File: config.mk
export PLATFORM = asap7
export DESIGN_NAME = move_controller_flat
export DESIGN_NICKNAME = d
export VERILOG_FILES = /design/src/rtl/move_controller_if.sv /design/src/rtl/move_controller.sv /design/src/flat_wrapper.sv
export SDC_FILE = /design/constraint.sdc
export NUM_CORES = 1
export LEC_CHECK = 0
export BUFFER_PORTS_ARGS = -buffer_cell BUFx2_ASAP7_75t_R
export CAP_MARGIN = 20
export CORE_ASPECT_RATIO = 1.2
export CORE_MARGIN = 2.5
export CORE_UTILIZATION = 30
export CORNER = BC
export DETAILED_ROUTE_END_ITERATION = 16
export GPL_TIMING_DRIVEN = 0
export SYNTH_ARGS = -nofsm -noshare
export SYNTH_HDL_FRONTEND = slang
export SYNTH_SLANG_ARGS = --single-unit
File: constraint.sdc
# times in ps, capacitances in fF
create_clock -name clk -period 620 [get_ports clk]
set_clock_uncertainty 15 [all_clocks]
set_input_delay 124 -clock clk [delete_from_list [all_inputs] [get_ports clk]]
set_output_delay 124 -clock clk [all_outputs]
set_load 1 [all_outputs]
File: src/rtl/move_controller_if.sv
// move_controller_if: the cursor/click inputs and the chess_board pick/place bus of the move controller.
// The master modport is the controller side; the slave modport is the board/cursor side.
interface move_controller_if;
    logic        click;
    logic [5:0]  cursor_pos;
    logic        cursor_valid;
    logic [3:0]  sq_code;
    logic [63:0] possible_moves;
    logic        pick_piece;
    logic        place_piece;
    logic [5:0]  figure_position;
    logic [5:0]  from_pos;
    logic        holding;
    logic        turn;
    logic        move_done;
    logic        game_over;
    logic        winner;

    modport master (
        input  click, cursor_pos, cursor_valid, sq_code, possible_moves,
        output pick_piece, place_piece, figure_position, from_pos, holding,
               turn, move_done, game_over, winner
    );

    modport slave (
        output click, cursor_pos, cursor_valid, sq_code, possible_moves,
        input  pick_piece, place_piece, figure_position, from_pos, holding,
               turn, move_done, game_over, winner
    );
endinterface

File: src/rtl/move_controller.sv
// move_controller: initiator side of the chess_board pick/place interface.
// Debounces the mouse click, turns accepted clicks into single-cycle pick/place commands,
// enforces turn order, piece colour and the legal-move mask, and detects king capture.
// Optional feature macro: AUTO_RETURN_EN -- a held piece is put back on its origin square
// after HOLD_TIMEOUT cycles without a placing click.
module move_controller #(
    parameter int DEBOUNCE_CYCLES = 650_000,
    parameter int HOLD_TIMEOUT    = 325_000_000
) (
    input  logic              clk,
    input  logic              rst_n,
    move_controller_if.master bus
);

    // Reject configurations that cannot work (a zero debounce or timeout window).
    if (DEBOUNCE_CYCLES < 1 || HOLD_TIMEOUT < 1) begin : g_bad_params
        $error("move_controller: DEBOUNCE_CYCLES and HOLD_TIMEOUT must be >= 1");
    end

    localparam int DB_W = $clog2(DEBOUNCE_CYCLES + 1);

    typedef enum logic [2:0] {
        S_IDLE  = 3'd0,
        S_PICK  = 3'd1,
        S_HOLD  = 3'd2,
        S_PLACE = 3'd3,
        S_RET   = 3'd4,
        S_OVER  = 3'd5
    } state_t;

    // Board codes: 0 empty, 1-6 white (6 king), 7-12 black (12 king), 13 highlight (empty).
    function automatic logic is_white(input logic [3:0] code);
        return (code >= 4'd1) && (code <= 4'd6);
    endfunction

    function automatic logic is_black(input logic [3:0] code);
        return (code >= 4'd7) && (code <= 4'd12);
    endfunction

    function automatic logic is_own(input logic [3:0] code, input logic side);
        return side ? is_black(code) : is_white(code);
    endfunction

    function automatic logic [3:0] opponent_king(input logic side);
        return side ? 4'd6 : 4'd12;
    endfunction

    logic [1:0]      sync_r;
    logic            click_s;
    logic [DB_W-1:0] db_cnt_r;
    logic            filt_r;
    logic            filt_d_r;
    logic            event_s;

    state_t          state_r;
    logic            pick_r;
    logic            place_r;
    logic [5:0]      fig_pos_r;
    logic [5:0]      from_pos_r;
    logic            holding_r;
    logic            turn_r;
    logic            move_done_r;
    logic            game_over_r;
    logic            winner_r;
    logic            capture_king_r;

    logic            legal_s;
    logic            timeout_s;

    // Two-flop synchroniser for the asynchronous mouse button.
    always_ff @(posedge clk or negedge rst_n) begin
        if (!rst_n) begin
            sync_r <= 2'b00;
        end else begin
            sync_r <= {sync_r[0], bus.click};
        end
    end

    assign click_s = sync_r[1];

    // Debounce filter: the filtered level follows only after DEBOUNCE_CYCLES stable cycles.
    always_ff @(posedge clk or negedge rst_n) begin
        if (!rst_n) begin
            db_cnt_r <= {DB_W{1'b0}};
            filt_r   <= 1'b0;
            filt_d_r <= 1'b0;
        end else begin
            filt_d_r <= filt_r;
            if (click_s == filt_r) begin
                db_cnt_r <= {DB_W{1'b0}};
            end else if (db_cnt_r == DB_W'(DEBOUNCE_CYCLES - 1)) begin
                filt_r   <= click_s;
                db_cnt_r <= {DB_W{1'b0}};
            end else begin
                db_cnt_r <= db_cnt_r + DB_W'(1);
            end
        end
    end

    // A click event is the single cycle where the filtered level rises.
    assign event_s = filt_r & ~filt_d_r;

    assign legal_s = bus.possible_moves[6'd63 - bus.cursor_pos];

`ifdef AUTO_RETURN_EN
    localparam int HT_W = $clog2(HOLD_TIMEOUT + 1);
    logic [HT_W-1:0] hold_cnt_r;

    assign timeout_s = (hold_cnt_r == HT_W'(HOLD_TIMEOUT - 1));

    // Hold timer: cleared while not holding, counts every cycle spent in HOLD.
    always_ff @(posedge clk or negedge rst_n) begin
        if (!rst_n) begin
            hold_cnt_r <= {HT_W{1'b0}};
        end else if (state_r != S_HOLD) begin
            hold_cnt_r <= {HT_W{1'b0}};
        end else begin
            hold_cnt_r <= hold_cnt_r + HT_W'(1);
        end
    end
`else
    assign timeout_s = 1'b0;
`endif

    // Move FSM with registered command pulses and game status.
    always_ff @(posedge clk or negedge rst_n) begin
        if (!rst_n) begin
            state_r        <= S_IDLE;
            pick_r         <= 1'b0;
            place_r        <= 1'b0;
            fig_pos_r      <= 6'd0;
            from_pos_r     <= 6'd0;
            holding_r      <= 1'b0;
            turn_r         <= 1'b0;
            move_done_r    <= 1'b0;
            game_over_r    <= 1'b0;
            winner_r       <= 1'b0;
            capture_king_r <= 1'b0;
        end else begin
            pick_r      <= 1'b0;
            place_r     <= 1'b0;
            move_done_r <= 1'b0;
            case (state_r)
                S_IDLE: begin
                    if (event_s && bus.cursor_valid && is_own(bus.sq_code, turn_r)) begin
                        state_r    <= S_PICK;
                        pick_r     <= 1'b1;
                        fig_pos_r  <= bus.cursor_pos;
                        from_pos_r <= bus.cursor_pos;
                    end else begin
                        state_r <= S_IDLE;
                    end
                end
                S_PICK: begin
                    state_r   <= S_HOLD;
                    holding_r <= 1'b1;
                end
                S_HOLD: begin
                    // A click in the timeout cycle wins over the timeout.
                    if (event_s && bus.cursor_valid && (bus.cursor_pos == from_pos_r)) begin
                        state_r   <= S_RET;
                        place_r   <= 1'b1;
                        fig_pos_r <= from_pos_r;
                        holding_r <= 1'b0;
                    end else if (event_s && bus.cursor_valid && legal_s &&
                                 !is_own(bus.sq_code, turn_r)) begin
                        state_r        <= S_PLACE;
                        place_r        <= 1'b1;
                        fig_pos_r      <= bus.cursor_pos;
                        holding_r      <= 1'b0;
                        capture_king_r <= (bus.sq_code == opponent_king(turn_r));
                    end else if (timeout_s) begin
                        state_r   <= S_RET;
                        place_r   <= 1'b1;
                        fig_pos_r <= from_pos_r;
                        holding_r <= 1'b0;
                    end else begin
                        state_r <= S_HOLD;
                    end
                end
                S_PLACE: begin
                    move_done_r <= 1'b1;
                    turn_r      <= ~turn_r;
                    if (capture_king_r) begin
                        game_over_r <= 1'b1;
                        winner_r    <= turn_r;
                        state_r     <= S_OVER;
                    end else begin
                        state_r <= S_IDLE;
                    end
                end
                S_RET: begin
                    state_r <= S_IDLE;
                end
                S_OVER: begin
                    state_r <= S_OVER;
                end
                default: begin
                    state_r   <= S_IDLE;
                    holding_r <= 1'b0;
                end
            endcase
        end
    end

    assign bus.pick_piece      = pick_r;
    assign bus.place_piece     = place_r;
    assign bus.figure_position = fig_pos_r;
    assign bus.from_pos        = from_pos_r;
    assign bus.holding         = holding_r;
    assign bus.turn            = turn_r;
    assign bus.move_done       = move_done_r;
    assign bus.game_over       = game_over_r;
    assign bus.winner          = winner_r;

endmodule

File: src/flat_wrapper.sv
// flat-port wrapper written by rule: the top's interface ports become plain ports
module move_controller_flat 
#(
    parameter int DEBOUNCE_CYCLES = 650_000,
    parameter int HOLD_TIMEOUT    = 325_000_000
)
  (clk, rst_n, bus_click, bus_cursor_pos, bus_cursor_valid, bus_sq_code, bus_possible_moves, bus_pick_piece, bus_place_piece, bus_figure_position, bus_from_pos, bus_holding, bus_turn, bus_move_done, bus_game_over, bus_winner);
  move_controller_if bus_i ();
  input  logic clk;
  input  logic rst_n;
  input wire logic [$bits(bus_i.click)-1:0] bus_click;
  input wire logic [$bits(bus_i.cursor_pos)-1:0] bus_cursor_pos;
  input wire logic [$bits(bus_i.cursor_valid)-1:0] bus_cursor_valid;
  input wire logic [$bits(bus_i.sq_code)-1:0] bus_sq_code;
  input wire logic [$bits(bus_i.possible_moves)-1:0] bus_possible_moves;
  output wire logic [$bits(bus_i.pick_piece)-1:0] bus_pick_piece;
  output wire logic [$bits(bus_i.place_piece)-1:0] bus_place_piece;
  output wire logic [$bits(bus_i.figure_position)-1:0] bus_figure_position;
  output wire logic [$bits(bus_i.from_pos)-1:0] bus_from_pos;
  output wire logic [$bits(bus_i.holding)-1:0] bus_holding;
  output wire logic [$bits(bus_i.turn)-1:0] bus_turn;
  output wire logic [$bits(bus_i.move_done)-1:0] bus_move_done;
  output wire logic [$bits(bus_i.game_over)-1:0] bus_game_over;
  output wire logic [$bits(bus_i.winner)-1:0] bus_winner;
  assign bus_i.click = bus_click;
  assign bus_i.cursor_pos = bus_cursor_pos;
  assign bus_i.cursor_valid = bus_cursor_valid;
  assign bus_i.sq_code = bus_sq_code;
  assign bus_i.possible_moves = bus_possible_moves;
  assign bus_pick_piece = bus_i.pick_piece;
  assign bus_place_piece = bus_i.place_piece;
  assign bus_figure_position = bus_i.figure_position;
  assign bus_from_pos = bus_i.from_pos;
  assign bus_holding = bus_i.holding;
  assign bus_turn = bus_i.turn;
  assign bus_move_done = bus_i.move_done;
  assign bus_game_over = bus_i.game_over;
  assign bus_winner = bus_i.winner;
  move_controller #(.DEBOUNCE_CYCLES(DEBOUNCE_CYCLES), .HOLD_TIMEOUT(HOLD_TIMEOUT)) u_core (.clk(clk), .rst_n(rst_n), .bus(bus_i));
endmodule
==> reports/metrics.cfg, run 1 <==
[placement]
dpl.cell_count = 566
dpl_worst_slack_ps = 229
dp_hpwl_um = 984
placement.io_buffers = 92
globalplace.congestion = 0.538

[setup_path]
timing.critical_path.from_type = input port
crit_type = input port to register
timing.critical_path.to_type = register
critical_path_peak_fanout = 10
crit_start = bus_cursor_pos[0]
worstReg2RegStart = u_core.db_cnt_r[0]
worstPathArrival_ps = 363
worstPathRequired_ps = 636

[sta]
setup-tns-final_ps = 0
layout_worst_path_cycle_share = 0.560
setup_viol = 0
worst_case_setup_margin_in_the_final_layout_ps = 273
worstMarginPinSlew_ps = 165
rsz0062_at_grt = false
upper_clock_frequency_limit_mhz = 2880
finalHoldViolCount = 0
final_slew_viol_count = 0
post-route-min-period_ps = 347
maxSlewHeadroom = 0.484

[grt]
wire_length_of_the_first_global_routing_pass_mm = 1.84
grt.total_usage = 0.0476
gr-total-overflow = 0
first_global_vias = 3457
pin_count_of_the_biggest_net_entering_global_routing = 48

[drt]
wl_mm = 1.19
detail_route.iter0.violations = 102
ant_nets = 0
drt-wirelength-per-cell_um = 2.08
drc = 0
first_pass_drt_iterations = 4
vias = 3526
avgViaCountPerCell = 6.14

[logic_synthesis]
netlist.area_leader.share = 0.402
synth_seq_area_share = 0.402
synth_cell_types = 31
synthDominantAreaCellType = DFFASRHQNx1_ASAP7_75t_R
synth.avg_cell_area_um2 = 0.133
synth_ff_type = DFFASRHQNx1_ASAP7_75t_R
cell_types_occupying_the_most_area_after_synthesis = DFFASRHQNx1_ASAP7_75t_R 40%, NAND2x1_ASAP7_75t_R 16%, AND3x1_ASAP7_75t_R 5.7%, AO33x2_ASAP7_75t_R 5.3%, INVx1_ASAP7_75t_R 3.8%
ys_ff_latch = 47
synth_cells = 332
synth_top_cells_by_count = 82 x NAND2x1_ASAP7_75t_R, 47 x DFFASRHQNx1_ASAP7_75t_R, 38 x INVx1_ASAP7_75t_R
synth.most_common_cell = NAND2x1_ASAP7_75t_R
post_synth_instance_area_um2 = 44.3
async_flop_share = 1.00
yosysWarningCount = 1

[power_and_ir_drop]
power.static_leakage_nw = 30.4
fin_total_pwr_mw = 0.186
peak_supply_drop_mv = 1.71
powerDensity_nw_per_um2 = 3280

[layout]
post_layout_nonfiller_instances = 574
drive_above_1_share = 0.381
num-nets-final = 555
n_antenna_cell = 0
area_growth_syn_to_layout_pct = 28.2

[outcome]
outcome = finished, final reports clean

[cts]
postCtsSetupRepairBufs = 0
cts_made_buffers = 5
ctsLongestPathBuffers = 2
clock-root-buffer = BUFx4_ASAP7_75t_R
h-tree-depth = 2
cts-hold-fix-buffers = 0
clkTransAtPathRegs_ps = 21
cts_resized = 0
cts_tree = built
worst_skew_pair.late_latency_ps = 44
sink_count = 47

[floorplanning]
fp.dieArea_um2 = 295
die_height_um = 18.3
io_pins = 97
fp-row-count = 48
die_w_um = 16.1
initial_core_util = 0.310
core_um2 = 143

[run]
cap_viol_max_count = 0

[min_path]
hold_class = register to register
min-delay-start = u_core.sync_r[0]

## area by class of cell
class / instances / area (um2)
Clock inverter: 1 / 0.0729
Inverter: 39 / 1.74
Tap cell: 96 / 2.80
Tie cell: 47 / 2.06
Sequential cell: 47 / 17.8
Timing Repair Buffer: 92 / 6.71
Clock buffer: 7 / 0.919
Buffer: 12 / 0.919
Multi-Input combinational cell: 233 / 23.8
Fill cell: 758 / 86.0
## path summary, 6_finish.rpt
kind | slack (ps) | endpoint | depth (start not counted)
hold reg to reg | 16 | u_core.sync_r[1] | 1
setup reg to reg | 297 | u_core.db_cnt_r[18] | 7
hold / removal | 16 | u_core.sync_r[1] | 1
min in group asynchronous | 88 | u_core.bus.winner | 1
max in group asynchronous | 464 | u_core.db_cnt_r[17] | 1
setup / recovery | 273 | u_core.bus.figure_position[0] | 10
## kinds of logic (layout without fill, tap and decap cells)
logic type	after synthesis	after routing	synth area share
compound gates	57	57	0.154
flops	47	47	0.402
buf+inv	51	151	0.0599
other cells	1	47	0.000987
xor+xnor	12	12	0.0434
simple gates	164	164	0.340
## through the flow
step	hold slack [ps]	util	cell area [um2]
final	16.5	0.398	56.8
after global routing	17.8	0.398	56.8
after CTS	16.8	0.398	56.8
after detailed placement	16.8	0.391	55.8
after global placement	16.2	0.391	55.8
after floorplan	15.8	-	46.3
## where the power goes
part / switching [mW] / leakage [nW] / internal, mW
Combinational: 0.0228 / 24.8 / 0.0207
Sequential: 0.000947 / 4.82 / 0.0664
Clock: 0.0370 / 0.810 / 0.0384
Total: 0.0608 / 30.4 / 0.126
## metal layers
layer,GRT usage,vias up,wire length (um)
M1,-,1381,-
M2,0.0838,1893,389
M3,0.0856,218,514
M4,0.0544,34,254
M5,0.0126,0,35
M6,0,0,0
M7,0,-,0
## critical path: stages
cell and delay (ps):
BUFx3_ASAP7_75t_R 18, INVx3_ASAP7_75t_R 12, BUFx2_ASAP7_75t_R 30, NAND2x1_ASAP7_75t_R 9, AO33x2_ASAP7_75t_R 29, OA21x2_ASAP7_75t_R 18, OR5x1_ASAP7_75t_R 36, OR3x1_ASAP7_75t_R 36
NAND2x1_ASAP7_75t_R 28, AO21x1_ASAP7_75t_R 19
## flip-flops by register name (all words and copies together) (netlist names)
register	cells
u_core.state_r	3
u_core.bus.winner	1
u_core.bus.pick_piece	1
u_core.capture_king_r	1
u_core.bus.from_pos	6
u_core.bus.move_done	1
u_core.filt_d_r	1
u_core.filt_r	1
u_core.bus.game_over	1
u_core.sync_r	2
u_core.bus.place_piece	1
u_core.bus.figure_position	6
u_core.bus.holding	1
u_core.bus.turn	1
u_core.db_cnt_r	20
## layout by cell type, fill, tap and decap left out, types with 8 or more instances in the layout
cell type / synthesis / final
DFFASRHQNx1_ASAP7_75t_R: 47 / 47
TIEHIx1_ASAP7_75t_R: 1 / 47
AO33x2_ASAP7_75t_R: 16 / 16
NAND2x1_ASAP7_75t_R: 82 / 82
INVx1_ASAP7_75t_R: 38 / 38
AND3x1_ASAP7_75t_R: 29 / 29
AND2x2_ASAP7_75t_R: 14 / 14
OAI21x1_ASAP7_75t_R: 8 / 8
BUFx2_ASAP7_75t_R: 9 / 101
AO21x1_ASAP7_75t_R: 16 / 16
No activity file was read; power rests on OpenSTA's default activity.
==> run 2: changes to the inputs <==
==> constraint.sdc (replaced) <==
# times in ps, capacitances in fF
create_clock -name clk -period 306 [get_ports clk]
set_clock_uncertainty 15 [all_clocks]
set_input_delay 61.2 -clock clk [delete_from_list [all_inputs] [get_ports clk]]
set_output_delay 61.2 -clock clk [all_outputs]
set_load 1 [all_outputs]
==> run 2 against run 1 <==
Worst setup slack worse by 270 ps. First-iteration DRC count down 25%. Via count up 1.7%. Total power up 100%. Wire length up 0.50%. Final cell count up 1.2%. Utilization up 0.43 points. Sequential share of layout area down 0.33 points. Register-to-register slack worse by 290 ps. Non-clock buffer count up 7. Clock power up 100%. Sequential cell count unchanged. Highest routed layer unchanged.
==> reports/metrics.cfg, run 2 (synthesis results as in run 1) <==
[setup_path]
worstPathRequired_ps = 322  ; was 636 ps
regToRegEndpoint = u_core.db_cnt_r[18]  ; unchanged
timing.reg2reg.setup_slack_ps = 4  ; was 297 ps
largest_stage_delay_on_the_critical_path_ps = 45  ; was 36 ps
worstPathArrival_ps = 317  ; was 363 ps
timing.critical_path.to_type = register  ; unchanged
critical_path_peak_fanout = 7  ; was 10
worstPathCellList = OR5x1 -> OR5x1 -> OR3x2 -> OR3x2 -> OR3x4 -> XOR2x2 -> AND2x2  ; was BUFx3 -> INVx3 -> BUFx2 -> NAND2x1 -> AO33x2 -> OA21x2 -> OR5x1 -> OR3x1 -> NAND2x1 -> AO21x1
timing.critical_path.from_type = register  ; was input port
number_of_cells_traversed_by_the_worst_register_to_register_path = 7  ; unchanged
worst_path_max_delay_cell = DFFASRHQNx1_ASAP7_75t_R  ; was OR3x1_ASAP7_75t_R
crit_type = register to register  ; was input port to register
worstReg2RegStart = u_core.db_cnt_r[0]  ; unchanged
crit_start = u_core.db_cnt_r[0]  ; was bus_cursor_pos[0]

[sta]
worstMarginPinSlew_ps = 159  ; was 165 ps
rsz0062_at_grt = false  ; unchanged
setup_viol = 0  ; unchanged
layout_worst_path_cycle_share = 0.985
final_slew_viol_count = 0  ; unchanged
upper_clock_frequency_limit_mhz = 3320
timing.hold.ws_ps = 10.4  ; was 16.5 ps
maxSlewHeadroom = 0.502  ; was 0.484
post-route-min-period_ps = 302
worst_case_setup_margin_in_the_final_layout_ps = 4.48  ; was 273 ps
finalHoldViolCount = 0  ; unchanged

[floorplanning]
die_w_um = 16.1  ; unchanged
core_um2 = 143  ; unchanged
fp.dieArea_um2 = 295  ; unchanged
fp-row-count = 48  ; unchanged
initial_core_util = 0.310  ; unchanged
die_height_um = 18.3  ; unchanged
io_pins = 97  ; unchanged

[power_and_ir_drop]
power.net_switching_mw = 0.125  ; was 0.0608 mW
powerDensity_nw_per_um2 = 6630  ; was 3280 nW/um2
power.static_leakage_nw = 31.3  ; was 30.4 nW
internal-power_mw = 0.256  ; was 0.126 mW
power_frac_clock = 0.404  ; about the same
power.switching_fraction = 0.328  ; was 0.326
sequentialPowerShare = 0.356  ; was 0.362
peak_supply_drop_mv = 5.65  ; was 1.71 mV
combinational_power_share = 0.240  ; was 0.234

[placement]
placement.io_buffers = 92  ; unchanged
dp_hpwl_um = 980  ; was 984 um
globalplace.congestion = 0.542  ; was 0.538
dpl_worst_slack_ps = -16.1  ; was 229 ps
detailed_place.area_um2 = 55.8  ; about the same

[drt]
drt-wirelength-per-cell_um = 2.07  ; was 2.08 um
avgViaCountPerCell = 6.17  ; was 6.14
vias = 3586  ; was 3526
detail_route.iter0.violations = 76  ; was 102
first_pass_drt_iterations = 4  ; unchanged
m3_wirelength_um = 527  ; was 514 um
detailroute.wirelength.m4_um = 262  ; was 254 um
m2_length_um = 377  ; was 389 um
ant_nets = 0  ; unchanged
drc = 0  ; unchanged
wl_mm = 1.20  ; was 1.19 mm

[layout]
fill_cells = 744  ; was 758
drive_above_1_share = 0.392  ; was 0.381
num-nets-final = 562  ; was 555
n_antenna_cell = 0  ; unchanged
largest_register = u_core.db_cnt_r  ; unchanged
area_growth_syn_to_layout_pct = 29.6  ; was 28.2%
layout_commonest_cell = BUFx2_ASAP7_75t_R  ; unchanged
flip_flop_count_of_the_largest_register_after_layout = 20  ; unchanged
stdcell_area_um2 = 57.4  ; was 56.8 um2
layout_common_cells = 102 x BUFx2_ASAP7_75t_R, 82 x NAND2x1_ASAP7_75t_R, 47 x DFFASRHQNx1_ASAP7_75t_R, 47 x TIEHIx1_ASAP7_75t_R, 38 x INVx1_ASAP7_75t_R  ; was 101 x BUFx2_ASAP7_75t_R, 82 x NAND2x1_ASAP7_75t_R, 47 x DFFASRHQNx1_ASAP7_75t_R, 47 x TIEHIx1_ASAP7_75t_R, 38 x INVx1_ASAP7_75t_R

[grt]
wire_length_of_the_first_global_routing_pass_mm = 1.84  ; about the same
grt.total_usage = 0.0478  ; was 0.0476
first_global_vias = 3495  ; was 3457
pin_count_of_the_biggest_net_entering_global_routing = 48  ; unchanged
gr-total-overflow = 0  ; unchanged

[min_path]
hold_class = input port to register  ; was register to register
min-delay-start = bus_click  ; was u_core.sync_r[0]
whs_path_depth = 2  ; was 1
hold_end = u_core.sync_r[0]  ; was u_core.sync_r[1]

[cts]
cts_made_buffers = 5  ; unchanged
sink_count = 47  ; unchanged
ctsLongestPathBuffers = 2  ; unchanged
worst_skew_pair.late_latency_ps = 44  ; about the same
clock-root-buffer = BUFx4_ASAP7_75t_R  ; unchanged
cts_tree = built  ; unchanged
clkTransAtPathRegs_ps = 23  ; was 21 ps
h-tree-depth = 2  ; unchanged

[outcome]
outcome = finished, final reports clean  ; unchanged

[run]
cap_viol_max_count = 0  ; unchanged

-- run 2: cell types whose count changed in the layout (fill, tap and decap cells not counted) --
cell / change
OR3x2_ASAP7_75t_R: +1
BUFx2_ASAP7_75t_R: +1
OR3x1_ASAP7_75t_R: -1
BUFx3_ASAP7_75t_R: +6
-- run 2: how the worst max path moves through the flow --
stage,end,slack (ps)
6_report,u_core.db_cnt_r[18],4
5_1_grt,u_core.db_cnt_r[18],0.3
4_1_cts,u_core.db_cnt_r[16],5
3_5_place_dp,u_core.bus.figure_position[4],-16
3_3_place_gp,u_core.bus.figure_position[0],-15
2_1_floorplan,u_core.bus.figure_position[0],0.8
-- run 2: final cells by class --
type	count	area [um2]	share of cell area
Tie cell	47	2.06	0.0358
Multi-Input combinational cell	233	23.8	0.414
Buffer	12	0.919	0.0160
Timing Repair Buffer	99	7.30	0.127
Inverter	39	1.74	0.0302
Clock buffer	7	0.919	0.0160
Clock inverter	1	0.0729	0.00127
Tap cell	96	2.80	0.0488
Sequential cell	47	17.8	0.310
-- run 2: per-stage QoR --
stage	total power, mW	utilization	TNS, ps	std cells
2_1_floorplan	0.193	-	0	378
3_3_place_gp	0.228	0.391	-105	566
3_5_place_dp	0.229	0.391	-114	566
4_1_cts	0.383	0.402	0	580
5_1_grt	0.394	0.402	0	581
6_report	0.381	0.402	0	581
-- run 2: repair_timing --
action	4_1_cts	5_1_grt
setup endpoints to repair	3	2
hold buffers	1	0
hold endpoints to repair	1	0
pin swaps	1	0
resized for setup	0	0
setup buffers	5	1
-- run 2: power groups by stage --
stage / Clock (mW) / Sequential (mW) / Combinational [mW]
floorplan: 0 / 0.141 / 0.0523
global placement: 0 / 0.141 / 0.0873
detailed placement: 0 / 0.141 / 0.0880
CTS: 0.156 / 0.136 / 0.0914
global route: 0.163 / 0.136 / 0.0960
finish: 0.154 / 0.136 / 0.0915
-- run 2: metal layers --
metal / vias up / track usage / share of wire
M2: 1944 / 0.0835 / 0.31
M5: 0 / 0.0107 / 0.027
M7: - / 0 / 0
M1: 1395 / - / -
M6: 0 / 0 / 0
M4: 29 / 0.0566 / 0.22
M3: 218 / 0.0862 / 0.44
-- run 2: critical path, delay by kind of cell (launching register included) --
kind	cells	cell delay, ps
AND/OR/NAND/NOR	6	199
flip-flops	1	45
XOR/XNOR	1	26
==> run 3: changes to the inputs <==
--- a/config.mk
+++ b/config.mk
@@ -13,6 +13,7 @@
 export CORNER = BC
 export DETAILED_ROUTE_END_ITERATION = 16
 export GPL_TIMING_DRIVEN = 0
+export SETUP_SLACK_MARGIN = 40.0
 export SYNTH_ARGS = -nofsm -noshare
 export SYNTH_HDL_FRONTEND = slang
 export SYNTH_SLANG_ARGS = --single-unit
==> run 3 against run 2 <==
Total power decreased by 8.8%. Clock power down 27%. Sequential cell count is the same. Sequential share of layout area shrank 0.81 points. Cell area up 2.7%. Clock-buffer cell count down 1. First-iteration DRC count is 3.9% lower. Critical path depth unchanged. Fmax increased by 11%. Wire length grew 0.83%. Worst setup slack improved by 30 ps. Register-to-register slack improved by 30 ps. Critical path type unchanged. Critical endpoint unchanged. Largest cell class unchanged.
==> reports/metrics.cfg, run 3 (synthesis results as in run 1) <==
[drt]
first_pass_drt_iterations = 4  ; unchanged
detail_route.iter0.violations = 73  ; was 76
ant_nets = 0  ; unchanged
drc = 0  ; unchanged
vias = 3510  ; was 3586
avgViaCountPerCell = 6.00  ; was 6.17
drt-wirelength-per-cell_um = 2.07  ; about the same
wl_mm = 1.21  ; was 1.20 mm

[power_and_ir_drop]
peak_supply_drop_mv = 2.76  ; was 5.65 mV
sequentialPowerShare = 0.391  ; was 0.356
powerDensity_nw_per_um2 = 5890  ; was 6630 nW/um2
internal-power_mw = 0.229  ; was 0.256 mW
power.static_leakage_nw = 33.4  ; was 31.3 nW
power.net_switching_mw = 0.119  ; was 0.125 mW
combinational_power_share = 0.287  ; was 0.240
power.switching_fraction = 0.341  ; was 0.328
power_frac_clock = 0.322  ; was 0.404

[cts]
sink_count = 47  ; unchanged
worst_skew_pair.late_latency_ps = 43  ; was 44 ps
cts_tree = built  ; unchanged
clock-root-buffer = BUFx4_ASAP7_75t_R  ; unchanged
ctsLongestPathBuffers = 2  ; unchanged
h-tree-depth = 2  ; unchanged
clkTransAtPathRegs_ps = 18  ; was 23 ps
cts_made_buffers = 5  ; unchanged

[setup_path]
worst_path_max_delay_cell = DFFASRHQNx1_ASAP7_75t_R  ; unchanged
number_of_cells_traversed_by_the_worst_register_to_register_path = 7  ; unchanged
crit_type = register to register  ; unchanged
timing.critical_path.to_type = register  ; unchanged
worstPathRequired_ps = 321  ; was 322 ps
regToRegEndpoint = u_core.db_cnt_r[18]  ; unchanged
worstReg2RegStart = u_core.db_cnt_r[2]  ; was u_core.db_cnt_r[0]
worstPathCellList = OR5x1 -> OR5x1 -> OR3x2 -> OR3x2 -> OR3x4 -> XOR2x2 -> AND2x2  ; unchanged
timing.critical_path.from_type = register  ; unchanged
worstPathArrival_ps = 287  ; was 317 ps
critical_path_peak_fanout = 4  ; was 7
timing.reg2reg.setup_slack_ps = 34  ; was 4 ps
largest_stage_delay_on_the_critical_path_ps = 45  ; about the same
crit_start = u_core.db_cnt_r[2]  ; was u_core.db_cnt_r[0]

[placement]
placement.io_buffers = 92  ; unchanged
dp_hpwl_um = 992  ; was 980 um
globalplace.congestion = 0.528  ; was 0.542
dpl.cell_count = 566  ; unchanged

[outcome]
outcome = finished, final reports clean  ; unchanged

[sta]
setup_viol = 0  ; unchanged
post-route-min-period_ps = 272  ; was 302 ps
setup-tns-final_ps = 0  ; unchanged
final_slew_viol_count = 0  ; unchanged
layout_worst_path_cycle_share = 0.888  ; was 0.985
timing.hold.ws_ps = 13.2  ; was 10.4 ps
finalHoldViolCount = 0  ; unchanged
worstMarginPinSlew_ps = 173  ; was 159 ps
rsz0062_at_grt = true  ; was false
maxSlewHeadroom = 0.459  ; was 0.502
upper_clock_frequency_limit_mhz = 3680  ; was 3320 MHz

[layout]
drive_above_1_share = 0.405  ; was 0.392
largest_register = u_core.db_cnt_r  ; unchanged
layout_commonest_cell = BUFx2_ASAP7_75t_R  ; unchanged
final-seq-area_um2 = 17.8  ; unchanged
num-nets-final = 568  ; was 562
post_layout_nonfiller_instances = 585  ; was 581
finish.utilization = 0.413  ; was 0.402
layout_common_cells = 95 x BUFx2_ASAP7_75t_R, 81 x NAND2x1_ASAP7_75t_R, 47 x DFFASRHQNx1_ASAP7_75t_R, 47 x TIEHIx1_ASAP7_75t_R, 37 x INVx1_ASAP7_75t_R  ; was 102 x BUFx2_ASAP7_75t_R, 82 x NAND2x1_ASAP7_75t_R, 47 x DFFASRHQNx1_ASAP7_75t_R, 47 x TIEHIx1_ASAP7_75t_R, 38 x INVx1_ASAP7_75t_R
area_growth_syn_to_layout_pct = 33.1  ; was 29.6%
multi_input_gate_area_um2 = 24.1  ; was 23.8 um2
flip_flop_count_of_the_largest_register_after_layout = 20  ; unchanged
fill_cells = 746  ; was 744
n_antenna_cell = 0  ; unchanged

[floorplanning]
die_w_um = 16.1  ; unchanged
die_height_um = 18.3  ; unchanged
fp.dieArea_um2 = 295  ; unchanged
io_pins = 97  ; unchanged
core_um2 = 143  ; unchanged
fp-row-count = 48  ; unchanged
initial_core_util = 0.310  ; unchanged

[min_path]
hold_class = input port to register  ; unchanged
min-delay-start = bus_click  ; unchanged
hold_end = u_core.sync_r[0]  ; unchanged
whs_path_depth = 2  ; unchanged

[run]
cap_viol_max_count = 0  ; unchanged

[grt]
wire_length_of_the_first_global_routing_pass_mm = 1.86  ; was 1.84 mm
pin_count_of_the_biggest_net_entering_global_routing = 48  ; unchanged
grt.total_usage = 0.0488  ; was 0.0478
first_global_vias = 3502  ; was 3495
gr-total-overflow = 0  ; unchanged

run 3: cell count changes in the layout (fill, tap and decap cells not counted), moves of 2 or more:
cell / before / now
BUFx2_ASAP7_75t_R: 102 / 95
BUFx3_ASAP7_75t_R: 9 / 14
BUFx12f_ASAP7_75t_R: 0 / 4
BUFx6f_ASAP7_75t_R: 0 / 3
AND2x2_ASAP7_75t_R: 14 / 12
AND2x4_ASAP7_75t_R: 0 / 2
BUFx4f_ASAP7_75t_R: 0 / 2
INVx3_ASAP7_75t_R: 2 / 0
NOR2x1_ASAP7_75t_R: 5 / 3
NOR2x2_ASAP7_75t_R: 0 / 2
run 3: timing repair:
action                                  4_1_cts  5_1_grt
setup buffers                                11        1
endpoints found under the setup margin       13       10
pin swaps                                     7       11
gates resized for setup                       1        1
hold endpoints to repair                      1        0
hold buffers                                  1        0
run 3: power groups by stage:
stage          clock [mW]  combinational, mW  sequential (mW)
3_3_place_gp            0             0.0949            0.141
4_1_cts             0.116             0.0991            0.136
5_1_grt             0.121              0.105            0.136
2_1_floorplan           0             0.0597            0.141
6_report            0.112             0.0999            0.136
3_5_place_dp            0             0.0956            0.141
run 3: final cells by class:
type / instances / share of cell area
multi-input cells: 233 / 0.409
flip-flops and latches: 47 / 0.302
repair buffers: 105 / 0.133
well taps: 96 / 0.0475
tie cells: 47 / 0.0349
plain buffers: 12 / 0.0331
inverters: 39 / 0.0309
clock buffers: 6 / 0.00989
run 3: critical path: cells and delay by family (launching register included):
kind / cells / cell delay [ps]
and+or+nand+nor: 6 / 174
DFF: 1 / 45
xor gates and xnor gates: 1 / 25
run 3: stage by stage:
| stage | power (mW) | area [um2] | worst slack (ps) |
|---|---|---|---|
| after global placement | 0.236 | 57.2 | -6.89 |
| after floorplan | 0.200 | 47.7 | 6.45 |
| after CTS | 0.351 | 58.9 | 31.3 |
| after global routing | 0.361 | 59.0 | 29.8 |
| final | 0.348 | 59.0 | 34.3 |
| after detailed placement | 0.237 | 57.2 | -7.61 |
run 3: worst max-delay path by stage:
stage                                                to  slack [ps]  depth (start not counted)
final                               u_core.db_cnt_r[18]          34                          7
after global routing                u_core.db_cnt_r[18]          30                          7
after CTS                           u_core.db_cnt_r[18]          31                          7
after detailed placement  u_core.bus.figure_position[0]          -8                          9
after global placement    u_core.bus.figure_position[0]          -7                          9
after floorplan                     u_core.db_cnt_r[18]           6                          7
run 3: metal layers:
metal / global-route usage / up-vias / wire (um)
M1: - / 1405 / -
M2: 0.0805 / 1885 / 381
M3: 0.0912 / 190 / 539
M4: 0.0515 / 30 / 234
M5: 0.0186 / 0 / 55
M6: 0 / 0 / 0
M7: 0 / - / 0
